[config.mk]
export PLATFORM = asap7
export DESIGN_NAME = regfile_write_scheduler
export DESIGN_NICKNAME = d
export VERILOG_FILES = /design/src/rtl/regfile_write_scheduler.sv
export SDC_FILE = /design/constraint.sdc
export NUM_CORES = 1
export LEC_CHECK = 0
export BUFFER_PORTS_ARGS = -buffer_cell BUFx2_ASAP7_75t_R
export CORE_ASPECT_RATIO = 1.1
export CORE_MARGIN = 0.75
export CORE_UTILIZATION = 50
export CORNER = TC
export CTS_CLUSTER_SIZE = 30
export DETAILED_ROUTE_END_ITERATION = 12
export GPL_TIMING_DRIVEN = 0
export PLACE_DENSITY_LB_ADDON = 0.25
export SLEW_MARGIN = 25
export SYNTH_ARGS = -nofsm -noshare
export SYNTH_HDL_FRONTEND = slang
export SYNTH_SLANG_ARGS = --single-unit
[constraint.sdc]
# times in ps, capacitances in fF
create_clock -name clock -period 340 [get_ports clock]
set_clock_uncertainty 20 [all_clocks]
set_input_delay 68 -clock clock [delete_from_list [all_inputs] [get_ports clock]]
set_output_delay 68 -clock clock [all_outputs]
set_load 5 [all_outputs]
[src/rtl/regfile_write_scheduler.sv]
// Single-write-port scheduler for the 32-entry register file: init sequence > interrupt PC
// capture (r26) > writeback > I/O. Define REGFILE_SCHED_RR_EN for wb/io round-robin arbitration.
module regfile_write_scheduler #(
    parameter int unsigned DATA_WIDTH = 32,
    parameter int unsigned GP_INIT    = 32,
    parameter int unsigned OFFSET     = 127
) (
    input  logic                  clock,
    input  logic                  reset,
    input  logic                  start,
    input  logic                  interrupt,
    input  logic [DATA_WIDTH-1:0] PC_current,
    input  logic                  wb_req,
    input  logic [4:0]            wb_addr,
    input  logic [DATA_WIDTH-1:0] wb_data,
    input  logic                  io_req,
    input  logic [4:0]            io_addr,
    input  logic [DATA_WIDTH-1:0] io_data,
    output logic                  wb_grant,
    output logic                  io_grant,
    output logic                  rf_we,
    output logic [4:0]            rf_addr,
    output logic [DATA_WIDTH-1:0] rf_data,
    output logic                  irq_ack,
    output logic                  busy,
    output logic [1:0]            dbg_state
);

    typedef enum logic [1:0] {
        ST_IDLE    = 2'd0,
        ST_INIT_GP = 2'd1,
        ST_INIT_SP = 2'd2,
        ST_INIT_FP = 2'd3
    } state_t;

    state_t                r_state;
    state_t                w_state_nxt;
    logic                  r_irq_pend;
    logic [DATA_WIDTH-1:0] r_irq_pc;
    logic                  r_rf_we;
    logic [4:0]            r_rf_addr;
    logic [DATA_WIDTH-1:0] r_rf_data;
    logic                  r_irq_ack;
    logic                  r_busy;

    logic                  w_we;
    logic [4:0]            w_addr;
    logic [DATA_WIDTH-1:0] w_data;
    logic                  w_ack;
    logic                  w_irq_serve;
    logic                  w_wb_sel;
    logic                  w_io_sel;
    logic                  w_wb_win;

    // Handshake: wb/io hold req until grant; the write is taken in the cycle req and grant are both high.
`ifdef REGFILE_SCHED_RR_EN
    logic r_rr_io_pref;
    assign w_wb_win = wb_req && !(io_req && r_rr_io_pref);

    always_ff @(posedge clock) begin
        if (reset)         r_rr_io_pref <= 1'b0;
        else if (wb_grant) r_rr_io_pref <= 1'b1;
        else if (io_grant) r_rr_io_pref <= 1'b0;
    end
`else
    assign w_wb_win = wb_req;
`endif

    always_comb begin
        w_state_nxt = r_state;
        w_we        = 1'b0;
        w_addr      = 5'd0;
        w_data      = '0;
        w_ack       = 1'b0;
        w_irq_serve = 1'b0;
        w_wb_sel    = 1'b0;
        w_io_sel    = 1'b0;
        if (start) begin
            w_state_nxt = ST_INIT_GP;
        end else begin
            case (r_state)
                ST_INIT_GP: begin
                    w_we = 1'b1; w_addr = 5'd28; w_data = DATA_WIDTH'(GP_INIT);
                    w_state_nxt = ST_INIT_SP;
                end
                ST_INIT_SP: begin
                    w_we = 1'b1; w_addr = 5'd29; w_data = DATA_WIDTH'(OFFSET);
                    w_state_nxt = ST_INIT_FP;
                end
                ST_INIT_FP: begin
                    w_we = 1'b1; w_addr = 5'd30; w_data = DATA_WIDTH'(OFFSET);
                    w_state_nxt = ST_IDLE;
                end
                default: begin
                    if (r_irq_pend) begin
                        w_irq_serve = 1'b1;
                        w_we = 1'b1; w_addr = 5'd26; w_data = r_irq_pc; w_ack = 1'b1;
                    end else if (w_wb_win) begin
                        w_wb_sel = 1'b1;
                        // r0 is hardwired: grant the request but drop the write
                        if (wb_addr != 5'd0) begin
                            w_we = 1'b1; w_addr = wb_addr; w_data = wb_data;
                        end
                    end else if (io_req) begin
                        w_io_sel = 1'b1;
                        if (io_addr != 5'd0) begin
                            w_we = 1'b1; w_addr = io_addr; w_data = io_data;
                        end
                    end
                end
            endcase
        end
    end

    always_ff @(posedge clock) begin
        if (reset) r_state <= ST_IDLE;
        else       r_state <= w_state_nxt;
    end

    // A new interrupt in the serve cycle re-arms the pending flag with the fresh PC.
    always_ff @(posedge clock) begin
        if (reset) begin
            r_irq_pend <= 1'b0;
            r_irq_pc   <= '0;
        end else if (w_irq_serve) begin
            r_irq_pend <= interrupt;
            if (interrupt) r_irq_pc <= PC_current;
        end else if (interrupt && !r_irq_pend) begin
            r_irq_pend <= 1'b1;
            r_irq_pc   <= PC_current;
        end
    end

    always_ff @(posedge clock) begin
        if (reset) begin
            r_rf_we   <= 1'b0;
            r_rf_addr <= 5'd0;
            r_rf_data <= '0;
            r_irq_ack <= 1'b0;
            r_busy    <= 1'b0;
        end else begin
            r_rf_we   <= w_we;
            r_rf_addr <= w_addr;
            r_rf_data <= w_data;
            r_irq_ack <= w_ack;
            r_busy    <= (w_state_nxt != ST_IDLE);
        end
    end

    assign wb_grant  = w_wb_sel & ~reset;
    assign io_grant  = w_io_sel & ~reset;
    assign rf_we     = r_rf_we;
    assign rf_addr   = r_rf_addr;
    assign rf_data   = r_rf_data;
    assign irq_ack   = r_irq_ack;
    assign busy      = r_busy;
    assign dbg_state = r_state;

endmodule

# ---- Word level (Yosys, flattened, before mapping)
# Cells that the tools add are included.
dict set report word_totals {
  latchBits 0
  ff_bits 75
  n_memories 0
  wordCells 62
  mem_bits_ro 0
  input_bits 112
  out_inout_bits 44
  ram_bits 0
}
dict set report op_classes {
  shift 0
  div_mod_pow 0
  bitwise_logic 3
  n_reduce_logical 10
  n_mux 37
  magnitude_cmp 0
  eq_ne 4
  mul 0
  n_addsub 0
}
# op count
set op_table {}
lappend op_table {{32-bit two-way mux} 8}
lappend op_table {{32-bit one-hot mux with 2 select lines} 1}
lappend op_table {{5-bit two-way mux} 5}
lappend op_table {{1-bit two-way mux} 20}
lappend op_table {{5-bit one-hot mux with 3 select lines} 1}
lappend op_table {{5-bit nonzero test} 2}
lappend op_table {{2-bit one-hot mux with 3 select lines} 1}
lappend op_table {{2-bit equality test (second input constant)} 2}
lappend op_table {{2-bit nonzero test} 2}
lappend op_table {{2-bit OR reduction} 2}
lappend op_table {{3-bit OR reduction} 1}
lappend op_table {{1-bit bitwise AND} 2}
lappend op_table {{2-bit by 1-bit equality test with 1-bit output (second input constant)} 1}
lappend op_table {{2-bit two-way mux} 1}
lappend op_table {{2-bit != test (second input constant)} 1}
lappend op_table {{2-bit AND reduction} 1}
lappend op_table {{1-bit logical AND} 1}
lappend op_table {{1-bit zero test} 1}
lappend op_table {{1-bit NOT} 1}

# ---- Longest topological paths before layout
# Gate-level depths: netlist of run 1.
dict set report logic_depth {
  depth_word 6
  depth_mapped 5
  mapped_depth_nobuf 4
}

# ---- Worst setup path after synthesis of run 1
# Ideal clock, no wire load.
dict set report synth_timing {
  kind {input to register}
  start {input port wb_addr[4]}
  end {register r_rf_data[14] (netlist: rf_data[14])}
  n_path_buf 1
  path_slack_ps 57.5
  arrival_time_ps 255.8
  cell_stages 5
  setup_ps 6.8
  required_time_ps 313.2
  path_cell_list {OR5x1 -> AND2x2 -> BUFx3 -> AO221x1 -> OA211x2}
}
dict set report synth_between {
  elab_chain_len 5
}
# item line
set synth_lines {}
lappend synth_lines {{start, declared} 14} ;# input logic [4:0] wb_addr,
lappend synth_lines {{5-bit nonzero test} 101} ;# if (wb_addr != 5'd0) begin
lappend synth_lines {{32-bit two-way mux} 101}
lappend synth_lines {{32-bit two-way mux} 98} ;# end else if (w_wb_win) begin
lappend synth_lines {{32-bit two-way mux} 95} ;# if (r_irq_pend) begin
lappend synth_lines {{32-bit one-hot mux with 2 select lines} 81} ;# case (r_state)
lappend synth_lines {{end signal, assigned} 144} ;# r_rf_data <= w_data;
lappend synth_lines {{end, declared} 42} ;# logic [DATA_WIDTH-1:0] r_rf_data;
# No other way between the ends.
# A chain may end at the register's enable or synchronous reset.

# ---- Worst setup path after layout of run 1
dict set report layout_timing {
  start {register r_state[0] (netlist: dbg_state[0])}
  end {output port wb_grant}
}
dict set report layout_between {
  elab_chain_len 5
  elab_cells_between_ends 7
  classes_between {eq/ne: 3; mux: 2; bitwise: 1; reduce/logical: 1}
}
# item line
set layout_lines {}
lappend layout_lines {{start, declared} 36} ;# state_t r_state;
lappend layout_lines {{start signal, assigned} 117} ;# else r_state <= w_state_nxt;
lappend layout_lines {{2-bit equality test or 2-bit by 1-bit equality test with 1-bit output (tied branches)} 81}
lappend layout_lines {{3-bit OR reduction (no line) (*)} --}
lappend layout_lines {{1-bit two-way mux (*)} 81}
lappend layout_lines {{1-bit two-way mux (*)} 78} ;# if (start) begin
lappend layout_lines {{1-bit bitwise AND (*)} 150} ;# assign wb_grant = w_wb_sel & ~reset;
lappend layout_lines {{end, declared} 19} ;# output logic wb_grant,
# Every way passes the cells marked *; elsewhere a longest branch is shown, timed or not.

==> results.toml, run 1 <==
[critical_path]
cp.required_ps = 252
worst-path-max-fanout = 4
arrival_ps = 242
crit_path_start_kind = "flip-flop"
criticalPathCategory = "flip-flop to output pin"
critPathCaptureType = "output pin"

[placement]
dpl.cell_count = 607
gp_congestion = 0.5503
numPortBuffers = 155
hpwlAfterDp_um = 915.9

[cts]
cts_root_buf = "BUFx2"
ctsHtreeMaxLevel = 3
cts_tree = "built"
cts_buffer_depth = 2
cts.clk_slew.worst_paths_ps = 37
clock-sinks = 75
clk_latency_ps = 65
cts_buffers = 9

[floorplan]
die_w_um = 10.87
die_area_um2 = 128.2
row_count = 37
initial_core_util_pct = 51.69
ioPinCount = 156
die_h_um = 11.80
core_area_um2 = 93.33

[routing]
drcViolationCount = 0
vias = 4236
drt_first_pass_iters = 4
vias_per_cell = 6.756
drt_wl_total_um = 1164
ant_nets = 0
drtIter0Drc = 157
wl_per_cell_um = 1.856

[grt]
gr-total-overflow = 0
grt_max_degree = 13
grt_first_pass_wirelength_um = 1817
grt_pass1_vias = 4291
grtUsageTotal_pct = 11.06

[synthesis]
synth-seq-cells = 75
netlist_area_um2 = 48.25
syn_area_per_cell_um2 = 0.1276
synth.distinct_cells = 22
ys_seq_area_share_pct = 45.33
synthCells = 378
ys_warn_count = 1
synth_fp_nets = 490

[final_layout]
fillerInstances = 543
nets = 660
multiInputGateArea_um2 = 20.65
register_area_um2 = 21.87
drive_gt1_share_pct = 54.07
final_util_pct = 68.54
instances_no_fill = 627
insertedDiodeCount = 0
area_delta_synth_final_pct = 32.58

[power]
ir_drop_mv = 3.160
finalPower_mw = 0.5914
p_leak_nw = 55.32
powerDensity_mw_per_mm2 = 9246

[timing]
min_period_ps = 330.1
fin_setup_tns_ps = 0
max-slew-margin-rel_pct = 81.39
whs_ps = 6.745
rsz0062_at_grt = "false"
worst_pin_slew_ps = 59.54
fmax_mhz = 3029
fin_crit_sh_pct = 97.09
setup_viol = 0
slew_violations = 0
hold_viol = 0

[run_status]
status = "completed"

[flow_run]
drv_cap = 0

[worst_hold_path]
hold_class = "input port to flip-flop"
## Yosys cell counts (all sizes together)
master / instances / area (um^2)
AO22: 2 / 0.2624
OR5: 2 / 0.2333
OA21: 24 / 2.449
INV: 79 / 3.455
AOI21: 1 / 0.1166
AO221: 17 / 2.479
AO21: 40 / 3.499
OAI21: 1 / 0.1166
DFFHQN: 75 / 21.87
AND3: 7 / 0.6269
AND4: 6 / 0.6124
NOR2: 1 / 0.08748
XOR2: 1 / 0.1604
BUF: 31 / 2.333
AND2: 17 / 1.487
OR3: 2 / 0.1750
AO32: 18 / 2.100
OA211: 50 / 5.832
NAND2: 4 / 0.3499
## logic make-up after synthesis
kind of cell	Yosys count	share of synthesized area (%)
xor gates and xnor gates	1	0.3324
and+or+nand+nor	39	7.404
AOI/OAI and AO/OA	153	34.94
DFF	75	45.33
buffers and inverters	110	12.00
## power by group
group	switching, mW	leakage (nW)	internal, mW
registers	0.00479	16.8	0.279
clock network	0.0910	2.13	0.0836
logic	0.0630	36.4	0.0702
## layout by cell type (no fill, tap or decap), types with 6 or more instances in the layout
master | synthesis | layout
AO221x1 | 17 | 17
AO21x1 | 40 | 40
BUFx3 | 2 | 8
OA211x2 | 50 | 50
DFFHQNx1 | 75 | 75
AO32x1 | 18 | 18
INVx1 | 79 | 79
AND3x1 | 6 | 6
AND2x2 | 17 | 16
OA21x2 | 24 | 24
BUFx2 | 28 | 190
AND4x1 | 6 | 6
## flip-flops by register name (all words and copies together), names as in the netlist
register,cells
r_irq_pc,32
rf_data,32
rf_addr,5
dbg_state,2
busy,1
irq_ack,1
r_irq_pend,1
rf_we,1
## worst max-delay path, cell delays in order, from the launching register on
cell	delay [ps]
DFFHQNx1	66
AND2x4	26
AND3x1	36
AND2x2	26
BUFx3	22
## what timing repair did
| action | CTS | global route |
|---|---|---|
| hold buffers | 1 | 0 |
| setup endpoints to repair | 2 | 2 |
| endpoints found under the hold margin | 1 | 0 |
| setup buffers | 4 | 0 |
| resized for setup | 5 | 1 |
## metrics by stage
step | setup slack, ps | area (um^2)
after detailed placement | 12.73 | 61.70
final | 9.909 | 63.96
after global placement | 13.77 | 61.70
after floorplan | 57.46 | 48.25
after CTS | 0.1703 | 64.04
after global routing | 1.074 | 63.96
## metal layers
layer / GRT usage (%) / vias to the layer above / wire [um]
M1: - / 1669 / -
M2: 21.56 / 2133 / 395
M3: 23.52 / 324 / 574
M4: 2.704 / 110 / 98
M5: 6.302 / 0 / 95
M6: 0 / 0 / 0
M7: 0 / - / 0
## path summary, 6_finish.rpt
check | start | to | slack (ps) | cells after the start
setup / recovery | dbg_state[0] | wb_grant | 10 | 4
hold / removal | reset | r_irq_pend | 7 | 3
setup reg to reg | dbg_state[0] | r_irq_pc[19] | 55 | 6
hold reg to reg | r_irq_pc[23] | rf_data[23] | 41 | 2
## cell type report
type,instances,share of cell area [%]
plain buffers,30,3.647
clock buffers,14,2.507
clock inverters,2,0.2279
inverters,79,5.402
multi-input cells,193,32.28
flip-flops and latches,75,34.19
well taps,74,3.374
repair buffers,160,18.37
Power figures use the tool's default switching activity.
==> run 2, diff against run 1 <==
Settings changed: CORE_UTILIZATION 50 to 51, CTS_BUF_LIST from default to BUFx8_ASAP7_75t_R.
==> run 2 against run 1 <==
Compared with the run above:
- sequential share of layout area decreased by 0.15 points
- global-route usage increased by 0.078 points
- non-clock buffer count shrank 2
- via count shrank 0.40%
- cell count shrank 0.32%
- worst hold slack improved by 0.93 ps
- clock-buffer cell count fell by 3
- first-iteration DRC count down 34%
- flip-flop and latch count is the same
- register-to-register slack improved by 16 ps
- maximum frequency shrank 0.14%
- sequential power about the same
==> results.toml, run 2 (synthesis gave the netlist of run 1 again) <==
[run_status]
status = "completed"

[critical_path]
cp.depth = 5
criticalPathCategory = "flip-flop to output pin"
arrival_ps = 243
critical_path.max_stage_delay_ps = 55
setup.worst_path.start = "dbg_state[1]"
path_cells = "AND2x2 > AND3x1 > BUFx3 > AND2x2 > BUFx2"
worstReg2RegStart = "dbg_state[0]"
cp_num_buf_inv = 2
critPathCaptureType = "output pin"
critPathTopFamily = "simple AND/OR/NAND/NOR gates"
worst-path-max-fanout = 10
cp.required_ps = 252
crit_path_start_kind = "flip-flop"
crit_top_cell = "AND2x2"
reg2reg_depth = 6
crit_path_top_delay_cell = "DFFHQNx1"

[final_layout]
insertedDiodeCount = 0
final_util_pct = 69.64
area_delta_synth_final_pct = 33.15
final_common_cell = "BUFx2"
layout_common_cells = "BUFx2 (181), INVx1 (81), DFFHQNx1 (75), OA211x2 (50), AO21x1 (40)"
nets = 658
drive_gt1_share_pct = 53.54
instances_no_fill = 625

[placement]
numPortBuffers = 155
gp_congestion = 0.5463
hpwlAfterDp_um = 900.8
dpl.cell_count = 607

[cts]
cts_buffers = 9
clock-sinks = 75
cts.clk_slew.worst_paths_ps = 16
cts_root_buf = "BUFx8"
ctsHtreeMaxLevel = 3
hold_buffers = 0
cts_tree = "built"
clk_latency_ps = 52
cts_buffer_depth = 2

[timing]
setup_viol = 0
worst_pin_slew_ps = 59.94
fin_setup_tns_ps = 0
fmax_mhz = 3025
slew_violations = 0
max-slew-margin-rel_pct = 81.27
rsz0062_at_grt = "false"
fin_crit_sh_pct = 97.22
min_period_ps = 330.5
hold_viol = 0

[grt]
grt_max_degree = 13
use_m4_pct = 3.360
grtUsageTotal_pct = 11.13
grt_first_pass_wirelength_um = 1768
grtUsagem2_pct = 22.58
gr-total-overflow = 0
grt_pass1_vias = 4216
use_m3_pct = 22.90
busiest_layer = "M3"

[routing]
wl_per_cell_um = 1.811
drt_first_pass_iters = 4
drtIter0Drc = 103
vias_per_cell = 6.750
drcViolationCount = 0
ant_nets = 0
drt_wl_total_um = 1132
vias = 4219

[floorplan]
die_h_um = 11.70
initial_core_util_pct = 52.30
core_area_um2 = 92.25
die_area_um2 = 126.0
row_count = 37
ioPinCount = 156
die_w_um = 10.77

[flow_run]
drv_cap = 0

[power]
p_leak_nw = 55.76
ir_drop_mv = 3.158
powerDensity_mw_per_mm2 = 9794

[worst_hold_path]
hold_class = "input port to flip-flop"
hold_depth = 2
min-delay-start = "reset"
## run 2: changes by cell type in the layout (fill, tap and decap cells not counted), sizes merged
| cell | delta |
|---|---|
| INV | +3 |
| BUF | -5 |
## run 2: per-layer routing
metal	vias up	part of all wire, %	routed length [um]
M7	-	0	0
M6	0	0	0
M5	2	7.9	89
M4	100	10	118
M3	320	47	536
M2	2132	34	386
M1	1665	-	-
## run 2: cell type report
cell class                      count  area [um^2]
Clock buffer                       11        1.925
Sequential cell                    75        21.87
Tap cell                           74        2.158
Fill cell                         547        28.01
Buffer                             31        2.420
Inverter                           79        3.455
Timing Repair Buffer              157        11.47
Multi-Input combinational cell    193        20.59
Clock inverter                      5       0.3499
## run 2: worst register-to-register path: cells and delay by family (launching register included)
kind	cells	stage delay (ps)
AO/OA/AOI/OAI	2	63
buffers and inverters	2	64
flip-flops	1	53
AND/OR/NAND/NOR	2	56
## run 2: report_power, final
group / total [mW] / switching, mW / internal (mW) / leakage (nW)
Sequential: 0.287 / 0.00460 / 0.282 / 16.8
Combinational: 0.132 / 0.0629 / 0.0695 / 35.9
Clock: 0.210 / 0.0955 / 0.115 / 2.98
Total: 0.629 / 0.163 / 0.466 / 55.8
## run 2: final timing paths
check / endpoint / slack [ps]
worst max register to register: r_irq_pc[17] / 72
worst min-delay path: r_irq_pend / 8
worst min register to register: rf_data[29] / 45
worst max-delay path: wb_grant / 9
## run 2: repair_timing
item / CTS / global route
endpoints found under the hold margin: 0 / 0
setup buffers: 2 / 0
gates resized for setup: 1 / 2
setup endpoints to repair: 2 / 2
pin swaps: 0 / 0
## run 2: through the flow
stage / setup WS, ps / cell area, um^2 / power [mW] / hold slack [ps]
2_1_floorplan: 57.46 / 48.25 / 0.3853 / 42.71
3_3_place_gp: 14.93 / 61.70 / 0.4243 / 47.15
3_5_place_dp: 13.63 / 61.70 / 0.4257 / 48.11
4_1_cts: 1.686 / 64.17 / 0.6285 / 7.735
5_1_grt: 2.810 / 64.24 / 0.6429 / 7.305
6_report: 9.452 / 64.24 / 0.6292 / 7.673
==> run 3, diff against run 2 <==
Settings changed: ABC_AREA from default to 1, CORE_UTILIZATION 51 to 52.
==> run 3 against run 2 <==
Compared with the run above:
- worst setup slack better by 3.9 ps
- maximum frequency is 1.2% higher
- cell count is 0.96% higher
- combinational power rose by 11%
- sequential share of layout area decreased by 1.8 points
- critical path depth unchanged
- clock-buffer cell count decreased by 2
- synthesized cell count rose by 1.9%
- global-route usage down 0.91 points
- critical endpoint is now io_grant
- largest cell class is now multi-input gates
==> results.toml, run 3 <==
[routing]
drt_first_pass_iters = 3
drt_wl_total_um = 1069
ant_nets = 0
wl_per_cell_um = 1.694
vias = 3919
drcViolationCount = 0
vias_per_cell = 6.211
drtIter0Drc = 47

[flow_run]
drv_cap = 0

[floorplan]
core_area_um2 = 98.07
ioPinCount = 156
initial_core_util_pct = 53.37
die_area_um2 = 133.0
die_w_um = 11.07
die_h_um = 12.02
row_count = 38

[critical_path]
cp.required_ps = 252
path_cells = "BUFx3 > NAND2x1 > NOR2x2 > AND3x1 > BUFx2"
crit_path_top_delay_cell = "DFFHQNx1"
critPathCaptureType = "output pin"
crit_path_start_kind = "flip-flop"
worst-path-max-fanout = 10
critPathTopFamily = "simple AND/OR/NAND/NOR gates"
cp_num_buf_inv = 2
arrival_ps = 239
critical_path.max_stage_delay_ps = 50
criticalPathCategory = "flip-flop to output pin"

[final_layout]
register_area_um2 = 21.87
drive_gt1_share_pct = 44.14
fillerInstances = 552
final_common_cell = "BUFx2"
multiInputGateArea_um2 = 24.09
instances_no_fill = 631
insertedDiodeCount = 0
layout_common_cells = "BUFx2 (162), DFFHQNx1 (75), INVx1 (68), AOI21x1 (65), OA21x2 (36)"
nets = 662
area_delta_synth_final_pct = 29.47

[power]
ir_drop_mv = 3.360
p_leak_nw = 58.12
powerDensity_mw_per_mm2 = 9195

[timing]
hold_viol = 0
min_period_ps = 326.6
max-slew-margin-rel_pct = 65.68
rsz0062_at_grt = "false"
fmax_mhz = 3062
fin_crit_sh_pct = 96.07
fin_setup_tns_ps = 0
slew_violations = 0
worst_pin_slew_ps = 109.8
setup_viol = 0

[synthesis]
netlist_area_um2 = 52.34
yosys-top-cells-area = "DFFHQNx1 (42%), AOI21x1 (14%), OA21x2 (7.0%)"
ys_warn_count = 1
synth-seq-cells = 75
ys_top_cells_by_count = "DFFHQNx1 (75), AOI21x1 (65), INVx1 (64)"
synth.distinct_cells = 28
synth_top_area_share_pct = 41.78
synthCells = 385
syn_area_per_cell_um2 = 0.1360
synth.most_common_cell = "DFFHQNx1"
yosysTopAreaCell = "DFFHQNx1"
synthArstFlopShare_pct = 0
synthFlopType = "DFFHQNx1"
ys_seq_area_share_pct = 41.78
synth_fp_nets = 497

[cts]
hold_buffers = 0
cts_root_buf = "BUFx8"
cts_buffer_depth = 2
clock-sinks = 75
ctsHtreeMaxLevel = 3
clk_latency_ps = 53
cts_tree = "built"
cts.clk_slew.worst_paths_ps = 15
cts_buffers = 9

[grt]
grt_pass1_vias = 4072
grt_first_pass_wirelength_um = 1743
busiest_layer = "M3"
grtUsageTotal_pct = 10.23
gr-total-overflow = 0
use_m4_pct = 3.902
grt_max_degree = 12
grtUsagem2_pct = 19.58
use_m3_pct = 20.25

[worst_hold_path]
hold_class = "input port to flip-flop"

[placement]
numPortBuffers = 154
hpwlAfterDp_um = 880.9
gp_congestion = 0.5655
dpl.cell_count = 615

[run_status]
status = "completed"
-- run 3: worst paths after layout --
check	end	startpoint	cells after the start	slack [ps]
worst max-delay path	io_grant	r_irq_pend	5	13
worst min-delay path	rf_data[18]	wb_data[18]	3	15
worst max register to register	r_irq_pc[8]	dbg_state[1]	8	71
worst min register to register	rf_data[27]	r_irq_pc[27]	2	46
-- run 3: layout make-up --
class                           count  share of cell area [%]
Buffer                             25                   4.905
Clock buffer                        9                   2.324
Clock inverter                      7                  0.5164
Inverter                           69                   4.604
Multi-Input combinational cell    216                   35.54
Sequential cell                    75                   32.27
Tap cell                           76                   3.270
Timing Repair Buffer              154                   16.57
-- run 3: timing repair --
| item | CTS | global route |
|---|---|---|
| setup endpoints to repair | 0 | 2 |
| resized for setup | 0 | 1 |
| setup buffers | 0 | 0 |
-- run 3: power breakdown --
group,internal (mW),total (mW),switching (mW)
clock,0.0940,0.184,0.0896
combinational,0.0663,0.146,0.0798
sequential,0.284,0.293,0.00979
-- run 3: cell families (layout without fill, tap and decap cells) --
logic type | count (synthesis) | count (layout) | synth area share, %
XOR/XNOR | 1 | 1 | 0.3064
AND/OR/NAND/NOR | 43 | 43 | 7.744
AO/OA/AOI/OAI | 172 | 172 | 37.86
buffers and inverters | 94 | 264 | 12.31
flip-flops | 75 | 75 | 41.78
-- run 3: worst register-to-register path, stage by stage (launching register included) --
cell      delay, ps
DFFHQNx1         60
BUFx12f          26
AND2x4           25
AO21x2           28
NAND2x2          14
BUFx12f          23
BUFx12f          25
AOI21x1          14
OA21x2           23
-- run 3: layer usage --
metal	vias up	routed length, um
M7	-	0
M6	0	0
M5	0	96
M4	101	100
M3	224	503
M2	1986	368
M1	1608	-
-- run 3: per-stage QoR --
| stage | worst slack (ps) | cell area (um^2) | hold slack (ps) | utilization [%] | total power [mW] |
|---|---|---|---|---|---|
| CTS | 5.403 | 67.71 | 14.42 | 69.05 | 0.6257 |
| global route | 3.318 | 67.77 | 13.94 | 69.11 | 0.6413 |
| global placement | 33.88 | 65.79 | 47.65 | 67.08 | 0.4462 |
| floorplan | 63.08 | 52.34 | 45.73 | - | 0.4047 |
| finish | 13.37 | 67.77 | 15.20 | 69.11 | 0.6231 |
| detailed placement | 30.36 | 65.79 | 47.79 | 67.08 | 0.4479 |
